File: src/rtl/scan_chain_ctl.sv
// scan_chain_ctl: scan-test initiator for one mux-D scan chain.
// Each test shifts a pattern into the chain, pulses capture with SCE low,
// then unloads the captured response from the chain tail into RESPONSE.
// Handshake: START is a level request honoured only on a launch edge (IDLE, or
// FIN for back-to-back tests); DONE is a one-cycle pulse marking RESPONSE valid;
// ABORT returns to IDLE on the next edge without DONE and without touching RESPONSE.
module scan_chain_ctl #(
    parameter int CHAIN_LEN      = 16,
    parameter int CAPTURE_CYCLES = 1
) (
    input  logic                 CLK,
    input  logic                 RESETB,
    input  logic                 START,
    input  logic                 ABORT,
    input  logic [CHAIN_LEN-1:0] PATTERN,
    input  logic                 SO,
    output logic                 SCE,
    output logic                 SCD,
    output logic                 BUSY,
    output logic                 DONE,
    output logic [CHAIN_LEN-1:0] RESPONSE
);

    localparam int CW = $clog2(CHAIN_LEN + 1);
    localparam logic [CW-1:0] SHIFT_LAST = CW'(CHAIN_LEN - 1);
    localparam logic [CW-1:0] CAP_LAST   = CW'(CAPTURE_CYCLES - 1);

    typedef enum logic [2:0] {
        S_IDLE    = 3'd0,
        S_SHIFT   = 3'd1,
        S_CAPTURE = 3'd2,
        S_UNLOAD  = 3'd3,
        S_FIN     = 3'd4
    } state_t;

    state_t                state_q,   state_d;
    logic [CW-1:0]         cnt_q,     cnt_d;
    logic [CHAIN_LEN-1:0]  shreg_q,   shreg_d;
    logic [CHAIN_LEN-1:0]  resp_sh_q, resp_sh_d;
    logic [CHAIN_LEN-1:0]  resp_q,    resp_d;
    logic                  sce_q,     sce_d;
    logic                  scd_q,     scd_d;
    logic                  busy_q,    busy_d;
    logic                  done_q,    done_d;
    logic                  launch;

    // Next-state and registered-output values for every state, abort applied last.
    always_comb begin
        state_d   = state_q;
        cnt_d     = cnt_q;
        shreg_d   = shreg_q;
        resp_sh_d = resp_sh_q;
        resp_d    = resp_q;
        sce_d     = 1'b0;
        scd_d     = 1'b0;
        busy_d    = 1'b1;
        done_d    = 1'b0;
        launch    = 1'b0;

        case (state_q)
            S_IDLE: begin
                busy_d = 1'b0;
                launch = START;
            end
            S_SHIFT: begin
                sce_d   = 1'b1;
                scd_d   = shreg_q[CHAIN_LEN-2];
                shreg_d = shreg_q << 1;
                cnt_d   = cnt_q + 1'b1;
                if (cnt_q == SHIFT_LAST) begin
                    state_d = S_CAPTURE;
                    cnt_d   = '0;
                    sce_d   = 1'b0;
                    scd_d   = 1'b0;
                end
            end
            S_CAPTURE: begin
                cnt_d = cnt_q + 1'b1;
                if (cnt_q == CAP_LAST) begin
                    state_d = S_UNLOAD;
                    cnt_d   = '0;
                    sce_d   = 1'b1;
                end
            end
            S_UNLOAD: begin
                sce_d     = 1'b1;
                resp_sh_d = {resp_sh_q[CHAIN_LEN-2:0], SO};
                cnt_d     = cnt_q + 1'b1;
                if (cnt_q == SHIFT_LAST) begin
                    state_d = S_FIN;
                    cnt_d   = '0;
                    sce_d   = 1'b0;
                    done_d  = 1'b1;
                    resp_d  = {resp_sh_q[CHAIN_LEN-2:0], SO};
                end
            end
            S_FIN: begin
                // The FIN exit edge doubles as the launch edge so a held START
                // runs tests back-to-back without an idle gap.
                state_d = S_IDLE;
                busy_d  = 1'b0;
                launch  = START;
            end
            default: begin
                state_d = S_IDLE;
                cnt_d   = '0;
                busy_d  = 1'b0;
            end
        endcase

        if (launch) begin
            state_d = S_SHIFT;
            cnt_d   = '0;
            shreg_d = PATTERN;
            sce_d   = 1'b1;
            scd_d   = PATTERN[CHAIN_LEN-1];
            busy_d  = 1'b1;
        end

        if (ABORT) begin
            state_d = S_IDLE;
            cnt_d   = '0;
            shreg_d = shreg_q;
            sce_d   = 1'b0;
            scd_d   = 1'b0;
            busy_d  = 1'b0;
            done_d  = 1'b0;
            resp_d  = resp_q;
        end
    end

    // State, counter, data registers and registered outputs.
    always_ff @(posedge CLK or negedge RESETB) begin
        if (!RESETB) begin
            state_q   <= S_IDLE;
            cnt_q     <= '0;
            shreg_q   <= '0;
            resp_sh_q <= '0;
            resp_q    <= '0;
            sce_q     <= 1'b0;
            scd_q     <= 1'b0;
            busy_q    <= 1'b0;
            done_q    <= 1'b0;
        end else begin
            state_q   <= state_d;
            cnt_q     <= cnt_d;
            shreg_q   <= shreg_d;
            resp_sh_q <= resp_sh_d;
            resp_q    <= resp_d;
            sce_q     <= sce_d;
            scd_q     <= scd_d;
            busy_q    <= busy_d;
            done_q    <= done_d;
        end
    end

    assign SCE      = sce_q;
    assign SCD      = scd_q;
    assign BUSY     = busy_q;
    assign DONE     = done_q;
    assign RESPONSE = resp_q;

endmodule
File: config.mk
export PLATFORM = ihp-sg13g2
export DESIGN_NAME = scan_chain_ctl
export DESIGN_NICKNAME = d
export VERILOG_FILES = /design/src/rtl/scan_chain_ctl.sv
export SDC_FILE = /design/constraint.sdc
export NUM_CORES = 1
export LEC_CHECK = 0
export BUFFER_PORTS_ARGS = -buffer_cell sg13g2_buf_2
export CAP_MARGIN = 5
export CORE_ASPECT_RATIO = 2
export CORE_MARGIN = 20
export CORE_UTILIZATION = 50
export CTS_BUF_LIST = sg13g2_buf_2 sg13g2_buf_4 sg13g2_buf_8
export DETAILED_ROUTE_END_ITERATION = 10
export PLACE_DENSITY = 0.71
export SLEW_MARGIN = 20
export SYNTH_ARGS = -nofsm -noshare
export SYNTH_HDL_FRONTEND = slang
export SYNTH_SLANG_ARGS = --single-unit
File: constraint.sdc
create_clock -name CLK -period 1.34 [get_ports CLK]
set_clock_uncertainty 0.05 [all_clocks]
set_input_delay 0.067 -clock CLK [delete_from_list [all_inputs] [get_ports CLK]]
set_output_delay 0.067 -clock CLK [all_outputs]
set_load 0.005 [all_outputs]
==> reports/qor.txt, run 1 <==
Clock transition at path regs = 0.03 ns
CTS max path bufs = 2
Final core utilization = 64.9%
DIE AREA = 0.0189 mm²
Dpl ws = 0.136 ns
Synth Register Bits = 58
Post-route setup slack = 0.108 ns
DP HPWL = 5160 µm
Global Route Usage Sum = 5.61%
Fin area = 0.00577 mm²
Clk sink count = 58
Largest net degree at the start of global routing = 17
Worst hold path depth = 2
Worst rel slew slack = 91.3%
Final Max Slew Viols = 0
Pwr dens = 768 mW/mm²
Core Footprint = 0.00889 mm²
Layout net count = 292
Fin cells = 275
IO Port Bufs = 40
Drt first pass iters = 4
Initial Util = 51.5%
Cts bufs inserted = 17
Syn_nets = 202
# setup viols final = 0
Die Span Y = 175 µm
Commonest non-fill, non-tap cells in the layout = dfrbpq_1, mux2_1, buf_2
Grt ovf = 0
P&R area growth vs syn = 26.1%
CP arrival = 1.39 ns
Htree depth = 4
Total number of vias = 1586
Yosys top cell area share = 62.1%
Tot Pwr = 4.44 mW
Antenna viol nets, final = 0
CTS tree = built
First-pass GRT wire length = 11000 µm
Synth cell types = 28
Post-synth top area cell = dfrbpq_1
Vias per cell = 5.77
Post-Route WL = 6970 µm
Placed inst area = 0.00498 mm²
Failing checks = max-fanout violations
Die X = 108 µm
Final period utilization = 91.9%
Top sig layer = Metal4
Min-delay src = shreg_q[0]
F_max = 0.812 GHz
Worst-case reg-to-reg path depth = 5
Final hold slack = 0.237 ns
CP required = 1.50 ns
Ant diodes = 0
Status = complete, but fails checks
Metal3 routed WL = 2580 µm
CP Launch Type = flip-flop
Crit Reg-Reg Endpoint = RESPONSE[5]
Clock root buffer master = buf_4
Reg2reg start = cnt_q[0]
Worst-path fanout max = 8
Max-fanout violation count = 1
Layout cell share with drive strength beyond 1 = 28.0%
Minimum clock period = 1.23 ns
Worst Hold Class = reg -> reg
Number of global-route vias before repair = 1675
DRT Metal2 WL = 4190 µm
Post-Synthesis Cells = 181
Max VDD drop = 0.00822 V
Hold Path End = shreg_q[0]
Seq/Total Area, Yosys = 62.1%
YS warnings = 1
DR WL Metal4 = 203 µm
Area contributors post-synth = dfrbpq_1, mux2_1, mux2_2, o21ai_1, nand2_1
Final hold viol count = 0
Max-Cap Viols = 0
Clock Latency Late Sink = 0.33 ns
Crit. End Element = flip-flop
GPL Wtd Cong = 0.505
Most common cell after layout, fill and taps aside = dfrbpq_1
FF-to-FF setup slack = 0.11 ns
Synth Area per Inst = 25.3 µm²
Cell Area, Synth = 0.00458 mm²
TAP cells = 0
# rows = 35
Leak = 247 nW
Initial antenna violation count = 0
WS Path Type = reg -> reg
Final setup TNS = 0 ns
IO Pins = 41
RSZ-0062 raised after global routing = false
DRC viols = 0
Wire per inst = 25.4 µm
Dominant synthesized flop cell = dfrbpq_1
Post-placement cell count = 230
Actual slew at the worst max-slew pin = 0.218 ns
Starting DRT DRC Count = 91
cells in the mapped netlist, types with 2 or more instances:
cell and n:
nor3_1 4, buf_2 3, xor2_1 2, mux2_2 7
a21o_1 2, dfrbpq_1 58, and2_1 6, inv_1 3
buf_1 2, o21ai_1 10, nor2_1 4, mux2_1 53
nand3_1 2, or2_1 2, nand2_1 8, nand2b_1 3
per-layer routing:
| metal | global-route usage (%) | vias to the layer above |
|---|---|---|
| Metal3 | 7.32 | 32 |
| Metal4 | 0 | 0 |
| Metal5 | 0 | - |
| Metal2 | 16.0 | 672 |
| Metal1 | - | 882 |
where the power goes:
part / internal (mW) / switching [mW] / total, mW
registers: 2.61 / 0.0710 / 2.68
clock network: 0.909 / 0.483 / 1.39
logic: 0.244 / 0.122 / 0.366
total: 3.76 / 0.676 / 4.44
cell families (layout without fill, tap and decap cells):
| family | Yosys count | in the layout | share of synthesized area (%) |
|---|---|---|---|
| AND/OR/NAND/NOR | 37 | 37 | 7.49 |
| multiplexers | 60 | 60 | 24.1 |
| buffers and inverters | 10 | 104 | 2.77 |
| XOR/XNOR | 2 | 2 | 0.634 |
| AO/OA/AOI/OAI | 14 | 14 | 2.97 |
| flip-flops | 58 | 58 | 62.1 |
timing repair:
action | in CTS | in global routing
hold buffers | 22 | 0
gates resized for setup | 0 | 1
endpoints found under the setup margin | 0 | 1
setup buffers | 0 | 0
endpoints found under the hold margin | 26 | 0
worst max-delay path by stage:
stage | from | to | slack (ns) | cells past startpoint
5_1_grt | cnt_q[1] | RESPONSE[5] | 0.04 | 5
6_report | cnt_q[0] | RESPONSE[5] | 0.11 | 5
2_1_floorplan | cnt_q[0] | RESPONSE[10] | 0.21 | 6
4_1_cts | state_q[1] | SCD | 0.07 | 4
3_3_place_gp | cnt_q[1] | RESPONSE[6] | 0.16 | 5
3_5_place_dp | cnt_q[0] | RESPONSE[5] | 0.14 | 5
sequential cells by signal (all words and copies together), names as in the netlist:
name and count:
BUSY 1, DONE 1, RESPONSE 16, SCD 1, SCE 1, cnt_q 5, resp_sh_q 15, shreg_q 15
state_q 3
cell type report:
class                      instances  area [µm²]
multi-input combinational        113        1620
inverter                           3        16.3
sequential                        58        2840
clock inverter                     6        32.7
timing repair buffer              78         875
clock buffer                      17         392
fill                             395        3120
critical path: stages (launching register included):
cell and delay (ns):
dfrbpq_1 0.24, nand4_1 0.18, nor3_2 0.14, and2_1 0.15
buf_2 0.15, mux2_2 0.20
No activity file was read; power rests on OpenSTA's default activity.
==> run 2: changes to the inputs <==
- RECOVER_POWER: not set -> 100
==> reports/qor.txt, run 2 (same netlist as run 1, synthesis figures left out) <==
P&R area growth vs syn = 25.0%
Htree depth = 4
Final hold viol count = 0
Status = complete, but fails checks
Global Route Usage Sum = 5.61%
DR WL Metal4 = 199 µm
Worst-path fanout max = 8
F_max = 0.813 GHz
IO Pins = 41
Starting DRT DRC Count = 86
Leak = 245 nW
RSZ-0062 raised after global routing = false
Min-delay src = shreg_q[0]
Commonest non-fill, non-tap cells in the layout = dfrbpq_1, mux2_1, buf_1
Number of global-route vias before repair = 1675
Final hold slack = 0.238 ns
Hold Path End = shreg_q[0]
WS Path Type = reg -> reg
Final Max Slew Viols = 0
DP HPWL = 5160 µm
Drt first pass iters = 4
DRC viols = 0
Grt ovf = 0
# rows = 35
Wire per inst = 25.4 µm
CTS tree = built
Ant diodes = 0
Final setup TNS = 0 ns
CP arrival = 1.39 ns
Worst rel slew slack = 89.9%
Final period utilization = 91.8%
CTS max path bufs = 2
DIE AREA = 0.0189 mm²
First-pass GRT wire length = 11000 µm
Clock transition at path regs = 0.03 ns
TAP cells = 0
Reg2reg start = cnt_q[0]
Actual slew at the worst max-slew pin = 0.254 ns
Tot Pwr = 4.43 mW
Layout net count = 292
Clock Latency Late Sink = 0.33 ns
Fin cells = 275
GPL Wtd Cong = 0.505
Post-route setup slack = 0.109 ns
IO Port Bufs = 40
Total number of vias = 1593
Dpl ws = 0.136 ns
Failing checks = max-fanout violations
Post-placement cell count = 230
CP required = 1.50 ns
DRT Metal2 WL = 4170 µm
Post-Route WL = 6990 µm
Post-CTS setup buffer count = 0
Crit Reg-Reg Endpoint = RESPONSE[5]
Worst Hold Class = reg -> reg
Max reg flops = 16
Cts bufs inserted = 17
Max-Cap Viols = 0
Vias per cell = 5.79
Antenna viol nets, final = 0
CP Launch Type = flip-flop
Clock root buffer master = buf_4
Pwr dens = 775 mW/mm²
Core Footprint = 0.00889 mm²
Max VDD drop = 0.00853 V
Fill cell count = 410
Layout cell share with drive strength beyond 1 = 18.2%
Crit. End Element = flip-flop
Initial antenna violation count = 0
Clk sink count = 58
Worst-case reg-to-reg path depth = 5
Initial Util = 51.5%
Minimum clock period = 1.23 ns
Largest net degree at the start of global routing = 17
Max-fanout violation count = 1
# setup viols final = 0
Die Span Y = 175 µm
Most common cell after layout, fill and taps aside = dfrbpq_1
Worst hold path depth = 2
Die X = 108 µm
FF-to-FF setup slack = 0.11 ns
Metal3 routed WL = 2610 µm
-- run 2: cell count changes in the layout (fill, tap and decap cells not counted) --
cell / previous run / this run
buf_1: 7 / 33
buf_2: 47 / 21
nand2_1: 8 / 9
nand2_2: 1 / 0
-- run 2: through the flow --
step / area [µm²] / utilization [%]
6_report: 5720 / 64.4
3_5_place_dp: 4980 / 56.0
4_1_cts: 5770 / 64.9
5_1_grt: 5720 / 64.4
2_1_floorplan: 4580 / -
3_3_place_gp: 4980 / 56.0
-- run 2: how the worst max path moves through the flow --
stage | from | to | slack (ns)
after floorplan | cnt_q[0] | RESPONSE[10] | 0.21
after global placement | cnt_q[1] | RESPONSE[6] | 0.16
after detailed placement | cnt_q[0] | RESPONSE[5] | 0.14
after CTS | state_q[1] | SCD | 0.07
after global routing | state_q[0] | resp_sh_q[1] | 0.04
final | cnt_q[0] | RESPONSE[5] | 0.11
-- run 2: worst max-delay path: stages, from the launching register on --
cell	delay, ns
dfrbpq_1	0.24
nand4_1	0.18
nor3_2	0.14
and2_1	0.15
buf_2	0.15
mux2_2	0.20
-- run 2: power breakdown --
group          internal [mW]  switching (mW)
Clock                  0.910           0.484
Combinational          0.240           0.122
Sequential              2.61          0.0704
Total                   3.76           0.677
-- run 2: metal layers --
metal,share of wire [%],global-route usage (%),vias to the layer above
Metal2,60,16.0,679
Metal1,-,-,876
Metal3,37,7.32,38
Metal5,0,0,-
Metal4,2.8,0,0
-- run 2: final cells by class --
| class | count | area (µm²) | area share [%] |
|---|---|---|---|
| timing repair buffer | 78 | 827 | 14.5 |
| clock inverter | 6 | 32.7 | 0.571 |
| multi-input combinational | 113 | 1610 | 28.2 |
| clock buffer | 17 | 392 | 6.85 |
| inverter | 3 | 16.3 | 0.285 |
| sequential | 58 | 2840 | 49.7 |
-- run 2: repair_timing --
item,CTS,global route
gates resized for setup,0,1
hold buffers,22,0
endpoints found under the setup margin,0,1
endpoints found under the hold margin,26,0
